[config.mk]
export PLATFORM = ihp-sg13g2
export DESIGN_NAME = sqrt_iter
export DESIGN_NICKNAME = d
export VERILOG_FILES = /design/src/rtl/sqrt_iter.sv
export SDC_FILE = /design/constraint.sdc
export NUM_CORES = 1
export LEC_CHECK = 0
export BUFFER_PORTS_ARGS = -buffer_cell sg13g2_buf_2
export CORE_ASPECT_RATIO = 2
export CORE_MARGIN = 18
export CORE_UTILIZATION = 60
export CTS_CLUSTER_SIZE = 8
export DETAILED_ROUTE_END_ITERATION = 7
export PLACE_DENSITY = 0.95
export SYNTH_ARGS = -nofsm -noshare
export SYNTH_HDL_FRONTEND = slang
export SYNTH_SLANG_ARGS = --single-unit
[constraint.sdc]
create_clock -name aclk -period 3.3 [get_ports aclk]
set_clock_uncertainty 0.15 [all_clocks]
set_input_delay 0.66 -clock aclk [delete_from_list [all_inputs] [get_ports aclk]]
set_output_delay 0.66 -clock aclk [all_outputs]
set_load 0.02 [all_outputs]
[src/rtl/sqrt_iter.sv]
// sqrt_iter: iterative unsigned integer square root, one root bit per cycle.
// Ports:
//   aclk, areset             clock and async active-high reset
//   s_axis_cartesian_*       radicand stream (tvalid/tready/tdata)
//   m_axis_dout_*            root stream, root in low WIDTH/2 bits
module sqrt_iter #(
    parameter int WIDTH = 16
) (
    input  logic             aclk,
    input  logic             areset,
    input  logic             s_axis_cartesian_tvalid,
    output logic             s_axis_cartesian_tready,
    input  logic [WIDTH-1:0] s_axis_cartesian_tdata,
    output logic             m_axis_dout_tvalid,
    input  logic             m_axis_dout_tready,
    output logic [WIDTH-1:0] m_axis_dout_tdata
);

    localparam int HW = WIDTH / 2;
    localparam int PW = HW + 2;
    localparam int TW = HW + 4;
    localparam int CW = $clog2(HW);

    typedef enum logic [1:0] {
        IDLE,
        CALC,
        DONE
    } state_t;

    state_t          state;
    logic [WIDTH-1:0] x;
    logic [HW-1:0]   r;
    logic [PW-1:0]   p;
    logic [CW-1:0]   cnt;

    logic [TW-1:0]   p_shift;
    logic [TW-1:0]   trial;
    logic [PW-1:0]   p_next;
    logic [HW-1:0]   r_next;

    // The trial subtraction carries a spare sign bit; a set top bit means
    // the candidate root bit is 0 and the shifted remainder is kept.
    always_comb begin
        p_shift = {p, x[WIDTH-1 -: 2]};
        trial   = p_shift - {2'b00, r, 2'b01};
        p_next  = p_shift[PW-1:0];
        r_next  = {r[HW-2:0], 1'b0};
        if (!trial[TW-1]) begin
            p_next = trial[PW-1:0];
            r_next = {r[HW-2:0], 1'b1};
        end
    end

    always_ff @(posedge aclk or posedge areset) begin
        if (areset) begin
            state                   <= IDLE;
            x                       <= '0;
            r                       <= '0;
            p                       <= '0;
            cnt                     <= '0;
            s_axis_cartesian_tready <= 1'b1;
            m_axis_dout_tvalid      <= 1'b0;
            m_axis_dout_tdata       <= '0;
        end else begin
            unique case (state)
                IDLE: begin
                    if (s_axis_cartesian_tvalid && s_axis_cartesian_tready) begin
                        x                       <= s_axis_cartesian_tdata;
                        r                       <= '0;
                        p                       <= '0;
                        cnt                     <= CW'(HW - 1);
                        s_axis_cartesian_tready <= 1'b0;
                        state                   <= CALC;
                    end
                end
                CALC: begin
                    x   <= {x[WIDTH-3:0], 2'b00};
                    r   <= r_next;
                    p   <= p_next;
                    cnt <= cnt - 1'b1;
                    if (cnt == '0) begin
                        m_axis_dout_tvalid <= 1'b1;
                        m_axis_dout_tdata  <= {{(WIDTH-HW){1'b0}}, r_next};
                        state              <= DONE;
                    end
                end
                DONE: begin
                    if (m_axis_dout_tready) begin
                        m_axis_dout_tvalid      <= 1'b0;
                        s_axis_cartesian_tready <= 1'b1;
                        state                   <= IDLE;
                    end
                end
                default: state <= IDLE;
            endcase
        end
    end

endmodule

==> reports/results.tsv, run 1 <==
metric	value	unit
post-synthesis sequential area ratio	0.485	
run status	finished, final reports clean	
Area Growth Syn to Fin	8.29	%
Arr. time, crit path	2.10	ns
Post-CTS Setup Inserts	0	
worst min path class	flip-flop to flip-flop	
Num CTS Buffers	9	
Power Density	492	nW/um^2
WP buf/inv	2	
Root Buffer	buf_4	
Crit. End Element	flip-flop	
TNS Setup	0	ns
share of layout cells above drive strength 1	0.127	
cell taking the most area after synthesis	dfrbpq_1	
P_leak	195	nW
Worst setup SP type	flip-flop	
via count	2394	
hold slack final	0.140	ns
Netlist cell types	31	
Clock Path Buffers	2	
Detailed Routing Iterations Pass 1	5	
ant diodes	0	
RSZ-0062 raised after global routing	false	
max-fanout violation count	0	
Tcrit/Tclk final	0.646	
slowest stage delay, CP	0.25	ns
Layout Nets	384	
worst slack, placed	1.23	ns
Max VDD drop	6700	uV
WL/cell	25.0	um
initial antenna violation count	0	
Worst-Skew Late Latency	0.24	ns
core region area	7960	um^2
Final setup viols	0	
Die Ht	164	um
I/O pins	38	
Max Cap Violations	0	
Hold-fix buffers, CTS	0	
WP data required	3.27	ns
max-slew violations	0	
CP Max Fanout	8	
Ys Warns	1	
Mapped Area	4950	um^2
pin count of the biggest net entering global routing	9	
vias per cell	6.49	
initial core utilization	0.621	
Setup CP Type	flip-flop to flip-flop	
Worst-path clk slew	0.05	ns
clk sinks	49	
synthesized instance count	314	
CTS tree	built	
H-Tree Depth	3	
crit-path cells	nor3_1, o21ai_1, a21oi_2, nor3_1, nor3_2, a21o_1, nand4_1, buf_1, buf_1, mux2_2, nand2b_1	
final worst slack	1.17	ns
HPWL Detailed	7.45	mm
chip width	100	um
GPL Wtd Cong	0.498	
minimum clock period	2.13	ns
GR Util All Layers	0.0848	
Worst-Margin Slew	0.336	ns
DRC	0	
1st-iter DRT viols	224	
DRT Wirelength	9.21	mm
die area	16500	um^2
num rows	33	
relative slew slack	0.866	
Synth Area per Inst	15.8	um^2
number of global-route vias before repair	2212	
Critical-path top delay cell	dfrbpq_1	
first-pass GRT wire length	14.7	mm
Resized Gates After CTS	0	
Crit path max-delay family	simple AND/OR/NAND/NOR gates	
fmax	469	MHz
Well Taps	0	
Fin. Hold Viols	0	
Overflow after GRT	0	
Antenna Nets Post-Route	0	
port bufs	29	
share of Yosys cell area claimed by the top area cell type	0.485	
Seq cells post-synth	49	
synth top area cells	dfrbpq_1 (49%), o21ai_1 (6.2%), nand2_1 (4.5%)	
## cells in the mapped netlist, drive strengths merged
| cell | number |
|---|---|
| a21o | 4 |
| a21oi | 23 |
| a221oi | 1 |
| a22oi | 17 |
| and2 | 22 |
| and3 | 1 |
| buf | 25 |
| dfrbpq | 49 |
| inv | 21 |
| mux2 | 11 |
| nand2 | 31 |
| nand2b | 17 |
| nand3 | 4 |
| nand3b | 2 |
| nand4 | 4 |
| nor2 | 11 |
| nor2b | 8 |
| nor3 | 15 |
| nor4 | 1 |
| o21ai | 34 |
| or2 | 2 |
| or3 | 1 |
| tielo | 1 |
| xnor2 | 7 |
| xor2 | 2 |
## report_power, final
part | internal [mW] | switching (mW)
Sequential | 1.18 | 0.155
Clock | 0.107 | 0.132
Combinational | 0.456 | 0.610
Total | 1.74 | 0.897
## per-stage QoR
stage,utilization,instance area (um^2),cells,total power [mW]
2_1_floorplan,-,5000,321,2.18
3_3_place_gp,0.652,5190,353,2.33
3_5_place_dp,0.652,5190,353,2.40
4_1_cts,0.673,5360,369,2.64
5_1_grt,0.673,5360,369,2.80
6_report,0.673,5360,369,2.64
## layout by cell type, fill, tap and decap left out, drive strengths merged, types with 7 or more instances in the layout
| master | count |
|---|---|
| a22oi | 17 |
| mux2 | 11 |
| inv | 28 |
| dfrbpq | 49 |
| nand2b | 17 |
| nor2 | 11 |
| o21ai | 34 |
| a21oi | 23 |
| nand2 | 31 |
| xnor2 | 7 |
| buf | 66 |
| nor2b | 8 |
| nor3 | 15 |
| and2 | 22 |
| tielo | 8 |
## layout make-up
type                       instances  area (um^2)
clock inverter                     7         38.1
multi-input combinational        218         2150
sequential                        49         2400
timing repair buffer              57          466
inverter                          21          114
clock buffer                       9          131
tie                                8         58.1
fill                             384         2610
## layer usage
metal,part of all wire,vias up,wire length (um),global-route usage
Metal5,0,-,0,0
Metal4,0.13,0,1160,0.0142
Metal3,0.29,156,2650,0.0814
Metal2,0.59,1044,5410,0.265
Metal1,-,1194,-,-
## flip-flops by register name (all words and copies together), names as in the netlist
register	count
x	16
p	10
m_axis_dout_tdata	8
r	8
cnt	3
state	2
m_axis_dout_tvalid	1
s_axis_cartesian_tready	1
## final timing paths
kind	startpoint	endpoint	slack [ns]	cells after the start
worst max-delay path	p[0]	p[3]	1.17	11
worst min-delay path	x[12]	x[12]	0.14	2
worst max register to register	p[0]	p[3]	1.17	11
worst min register to register	x[12]	x[12]	0.14	2
max in group asynchronous	areset	x[13]	1.68	5
min in group asynchronous	areset	state[1]	0.62	2
## kinds of logic after synthesis
kind of cell    after synthesis  synth area share
buf+inv                      46            0.0789
xor+xnor                      9            0.0264
simple gates                119             0.210
mux                          11            0.0422
flops                        49             0.485
other cells                   1           0.00147
compound gates               79             0.156
## worst min-delay path: stages (launching register included)
cell      delay (ns)
dfrbpq_1        0.18
nand2_1         0.04
o21ai_1         0.04
Power figures use the tool's default switching activity.
==> run 2: changes to the inputs <==
--- a/config.mk
+++ b/config.mk
@@ -5,13 +5,14 @@
 export SDC_FILE = /design/constraint.sdc
 export NUM_CORES = 1
 export LEC_CHECK = 0
+export ABC_AREA = 1
 export BUFFER_PORTS_ARGS = -buffer_cell sg13g2_buf_2
 export CORE_ASPECT_RATIO = 2
 export CORE_MARGIN = 18
-export CORE_UTILIZATION = 60
+export CORE_UTILIZATION = 52
 export CTS_CLUSTER_SIZE = 8
 export DETAILED_ROUTE_END_ITERATION = 7
-export PLACE_DENSITY = 0.95
+export PLACE_DENSITY = 0.89
 export SYNTH_ARGS = -nofsm -noshare
 export SYNTH_HDL_FRONTEND = slang
 export SYNTH_SLANG_ARGS = --single-unit
==> constraint.sdc (replaced) <==
create_clock -name aclk -period 1.8 [get_ports aclk]
set_clock_uncertainty 0.15 [all_clocks]
set_input_delay 0.36 -clock aclk [delete_from_list [all_inputs] [get_ports aclk]]
set_output_delay 0.36 -clock aclk [all_outputs]
set_load 0.02 [all_outputs]
==> run 2 against run 1 <==
Compared with the run above: via count decreased by 5.7%; sequential share of layout area decreased by 0.59 points; the flow now finishes with violations (negative setup slack); die area up 5.0%.
==> reports/results.tsv, run 2 <==
metric	value	unit
num rows	34	
share of Yosys cell area claimed by the top area cell type	0.523	
max-slew violations	0	
initial core utilization	0.544	
port bufs	29	
hold slack final	0.125	ns
Metal3 WL	2.73	mm
cell with the most instances after synthesis	nand2_1	
first-pass GRT wire length	13.2	mm
max-fanout violation count	0	
Antenna Nets Post-Route	0	
relative slew slack	0.863	
chip width	102	um
Synth Flop Type	dfrbpq_1	
CTS tree	built	
pin count of the biggest net entering global routing	9	
HPWL Detailed	6.33	mm
Fillers	452	
via count	2258	
Setup CP Type	flip-flop to flip-flop	
die area	17300	um^2
Metal4 wire len	551	um
Root Buffer	buf_4	
Worst-path clk slew	0.05	ns
Worst-Skew Late Latency	0.23	ns
DRC	0	
Fin. Hold Viols	0	
fmax	526	MHz
DRT Wirelength	8.29	mm
1st-iter DRT viols	149	
clk sinks	49	
area of the multi-input gates	1800	um^2
TNS Setup	-0.552	ns
run status	finished, violations left	
synth top area cells	dfrbpq_1 (52%), o21ai_1 (10%), nand2_1 (9.6%)	
number of global-route vias before repair	2089	
Synth Area per Inst	14.5	um^2
worst min path class	input pin to flip-flop	
CP Max Fanout	4	
Netlist cell types	17	
Mapped Area	4590	um^2
Max Cap Violations	0	
Crit. End Element	flip-flop	
H-Tree Depth	3	
Num CTS Buffers	9	
I/O pins	38	
cell taking the most area after synthesis	dfrbpq_1	
Tcrit/Tclk final	1.06	
Die Ht	169	um
synthesized instance count	316	
Well Taps	0	
Detailed Routing Iterations Pass 1	4	
GR Util All Layers	0.0703	
Hold-fix buffers, CTS	0	
WL/cell	20.6	um
GPL Wtd Cong	0.487	
most frequent cells in the layout	nand2_1 (57), o21ai_1 (52), inv_1 (49)	
Worst setup SP type	flip-flop	
Worst-Margin Slew	0.343	ns
Area Growth Syn to Fin	18.4	%
synth cell count leaders	nand2_1 (61), o21ai_1 (52), dfrbpq_1 (49), inv_1 (42), nor2_1 (23)	
WP data required	1.75	ns
largest registers	x (16), p (10)	
failing checks	negative setup slack	
final worst slack	-0.102	ns
Arr. time, crit path	1.85	ns
Clock Path Buffers	2	
Final setup viols	10	
ant diodes	0	
vias per cell	5.60	
core region area	8450	um^2
Overflow after GRT	0	
post-synthesis sequential area ratio	0.523	
initial antenna violation count	0	
minimum clock period	1.90	ns
Reg area	2400	um^2
Largest Register	x	
flip-flop count of the largest register after layout	16	
Metal2 wire length	5.01	mm
Layout Nets	418	
most common cell after layout, fill and taps aside	nand2_1	
RSZ-0062 raised after global routing	true	
Seq cells post-synth	49	
Ys Warns	1	
share of layout cells above drive strength 1	0.174	
[run 2: cell types whose count changed after synthesis, sizes merged, moves of 15 or more]
cell / before / now
inv: 21 / 43
nor3: 15 / 0
and2: 22 / 0
o21ai: 34 / 52
a22oi: 17 / 0
nand2: 31 / 73
[run 2: repair_timing]
action                                  in CTS  in global routing
setup buffers                                4                 15
pin swaps                                    2                  8
endpoints found under the hold margin        0                  0
endpoints found under the setup margin       7                 12
gates resized for setup                      3                  6
[run 2: critical path, cell delays in order, from the launching register on]
cell and delay, ns:
dfrbpq_1 0.21, nor2_2 0.06, o21ai_1 0.11, nand2_1 0.09, nand2_2 0.05, nand2_2 0.05
nand2_2 0.04, nand2_2 0.05, nand2_2 0.04, nand2_2 0.05, nand2_2 0.04, nand2_2 0.05
nand3_1 0.06, nand3_1 0.17, nand3_1 0.10, nand2_2 0.09, buf_4 0.10, buf_1 0.07
nand2_1 0.04, nand3_1 0.09, o21ai_1 0.05
[run 2: area by class of cell]
cell class / count / area share
clock inverters: 7 / 0.00701
inverters: 43 / 0.0440
multi-input cells: 203 / 0.332
flip-flops and latches: 49 / 0.442
tie cells: 8 / 0.0107
clock buffers: 9 / 0.0240
repair buffers: 84 / 0.140
[run 2: worst paths after layout]
| path | startpoint | to | slack (ns) | depth (start not counted) |
|---|---|---|---|---|
| setup / recovery | x[14] | p[5] | -0.10 | 20 |
| hold / removal | m_axis_dout_tready | state[1] | 0.13 | 2 |
| setup reg to reg | x[14] | p[5] | -0.10 | 20 |
| hold reg to reg | m_axis_dout_tdata[5] | m_axis_dout_tdata[5] | 0.14 | 2 |
| max in group asynchronous | areset | m_axis_dout_tdata[3] | 0.74 | 4 |
| min in group asynchronous | areset | x[6] | 0.29 | 2 |
[run 2: cell families (layout without fill, tap and decap cells)]
kind of cell           count (synthesis)  after routing  share of synthesized area
other                                  1              8                    0.00158
AND/OR/NAND/NOR                      121            121                      0.211
AO/OA/AOI/OAI                         69             69                      0.136
XOR/XNOR                              13             13                     0.0411
flip-flops                            49             49                      0.523
buffers and inverters                 63            143                     0.0873
[run 2: through the flow]
stage               cells   util  cell area (um^2)  setup WS [ns]
global placement      369  0.602              5080         0.0332
global route          403  0.643              5440         -0.223
CTS                   389  0.626              5290        0.00767
detailed placement    369  0.602              5080        -0.0301
finish                403  0.643              5440         -0.102
floorplan             323      -              4640          0.170
[run 2: routing by layer]
metal / vias up / part of all wire / GRT usage
Metal1: 1187 / - / -
Metal2: 988 / 0.60 / 0.224
Metal3: 83 / 0.33 / 0.0767
Metal4: 0 / 0.066 / 0.00226
Metal5: - / 0 / 0
Power of run 2 is left out: the tool's default activity adds up to more than one toggle a clock period on the data nets, which glitch-free logic cannot reach.
==> run 3: changes to the inputs <==
--- a/config.mk
+++ b/config.mk
@@ -6,13 +6,15 @@
 export NUM_CORES = 1
 export LEC_CHECK = 0
 export ABC_AREA = 1
-export BUFFER_PORTS_ARGS = -buffer_cell sg13g2_buf_2
+export BUFFER_PORTS_ARGS = -buffer_cell sg13g2_buf_4
 export CORE_ASPECT_RATIO = 2
 export CORE_MARGIN = 18
 export CORE_UTILIZATION = 52
 export CTS_CLUSTER_SIZE = 8
 export DETAILED_ROUTE_END_ITERATION = 7
+export GPL_TIMING_DRIVEN = 0
 export PLACE_DENSITY = 0.89
+export SETUP_SLACK_MARGIN = 0.3
 export SYNTH_ARGS = -nofsm -noshare
 export SYNTH_HDL_FRONTEND = slang
 export SYNTH_SLANG_ARGS = --single-unit
==> run 3 against run 2 <==
Compared with the run above: the run still ends with negative setup slack unresolved; critical path type unchanged; flip-flop and latch count unchanged; cell count increased by 15%; sequential share of layout area decreased by 5.5 points; wire length increased by 60%; critical path depth increased by 4; utilization increased by 9.3 points; register-to-register slack got worse by 0.34 ns; clock-buffer cell count unchanged; via count increased by 32%; non-clock buffer count increased by 62.
==> reports/results.tsv, run 3 (same netlist as run 2, synthesis figures left out) <==
metric	value	unit
Finished Layout Cells	465	
pin count of the biggest net entering global routing	9	
Tcrit/Tclk final	1.25	
placed cell count	374	
ant diodes	0	
initial antenna violation count	0	
Largest Register	x	
max-slew violations	0	
CTS tree	built	
GPL Wtd Cong	0.502	
chip width	102	um
final worst slack	-0.442	ns
Clock Path Buffers	2	
minimum clock period	2.24	ns
Metal4 wire len	2.52	mm
hold slack final	0.128	ns
Worst setup SP type	flip-flop	
Setup CP Type	flip-flop to flip-flop	
most frequent cells in the layout	buf_1 (93), o21ai_1 (52), nand2_1 (51)	
WL/cell	28.6	um
Crit. End Element	flip-flop	
GR Util All Layers	0.101	
Metal3 WL	4.06	mm
failing checks	negative setup slack	
DRT Wirelength	13.3	mm
die area	17300	um^2
Root Buffer	buf_4	
Worst-Skew Late Latency	0.25	ns
initial core utilization	0.544	
Metal2 wire length	6.71	mm
Area Growth Syn to Fin	35.4	%
largest registers	x (16), p (10)	
RSZ-0062 raised after global routing	true	
run status	finished, violations left	
fmax	446	MHz
WP data required	1.75	ns
Layout Nets	480	
share of layout cells above drive strength 1	0.211	
I/O pins	38	
Fin. Hold Viols	0	
Arr. time, crit path	2.19	ns
Well Taps	0	
port bufs	29	
flip-flop count of the largest register after layout	16	
Num CTS Buffers	9	
Final setup viols	12	
max-fanout violation count	0	
number of global-route vias before repair	2721	
worst min path class	input pin to flip-flop	
Overflow after GRT	0	
H-Tree Depth	3	
R2R setup slack	-0.44	ns
core region area	8450	um^2
Die Ht	169	um
Core Util, Final	0.736	
vias per cell	6.42	
relative slew slack	0.893	
Antenna Nets Post-Route	0	
clk sinks	49	
first-pass GRT wire length	18.5	mm
Max Cap Violations	0	
1st-iter DRT viols	411	
HPWL Detailed	7.30	mm
num rows	34	
most common cell after layout, fill and taps aside	buf_1	
via count	2984	
DRC	0	
Detailed Routing Iterations Pass 1	4	
CP Max Fanout	2	
Worst-path clk slew	0.06	ns
Worst-Margin Slew	0.269	ns
[run 3: cell type report]
cell class,instances,area [um^2]
timing repair buffer,126,1340
sequential,49,2410
clock inverter,7,38.1
clock buffer,9,131
multi-input combinational,203,1840
tie,8,58.1
fill,336,2230
inverter,43,243
buffer,20,165
[run 3: path summary, 6_finish.rpt]
check | endpoint | start | depth (start not counted)
min | x[0] | s_axis_cartesian_tdata[0] | 3
min in group asynchronous | r[6] | areset | 3
max in group asynchronous | x[4] | areset | 4
max reg2reg | p[2] | r[0] | 24
min reg2reg | m_axis_dout_tdata[5] | m_axis_dout_tdata[5] | 2
max | p[2] | r[0] | 24
[run 3: through the flow]
step,setup slack (ns),setup TNS (ns),instance area (um^2)
2_1_floorplan,0.177,0,4650
3_3_place_gp,-0.0405,-0.223,5070
3_5_place_dp,-0.242,-2.15,5230
4_1_cts,-0.0638,-0.439,5990
5_1_grt,-0.511,-4.87,6220
6_report,-0.442,-3.34,6220
[run 3: what timing repair did]
action / CTS / global route
endpoints found under the setup margin: 41 / 42
hold buffers: 0 / 0
pin swaps: 3 / 7
gates resized for setup: 20 / 35
setup buffers: 68 / 7
[run 3: worst max-delay path: stages, from the launching register on]
cell and delay, ns:
dfrbpq_2 0.21, inv_4 0.03, nor2_2 0.07, buf_1 0.09
buf_1 0.09, buf_1 0.08, buf_1 0.09, buf_1 0.07
buf_2 0.08, buf_8 0.07, buf_8 0.06, buf_8 0.06
buf_8 0.06, buf_1 0.07, buf_1 0.08, buf_1 0.09
buf_1 0.07, buf_1 0.07, buf_2 0.09, buf_8 0.08
nor2b_2 0.03, xor2_1 0.10, nand2_1 0.05, nand3_1 0.07
o21ai_1 0.08
[run 3: metal layers]
layer   vias to the layer above  global-route usage  share of wire
Metal3                      302               0.110           0.31
Metal5                        -                   0        0.00098
Metal1                     1310                   -              -
Metal2                     1368               0.301           0.50
Metal4                        4              0.0215           0.19
Power of run 3 is left out for the same reason.
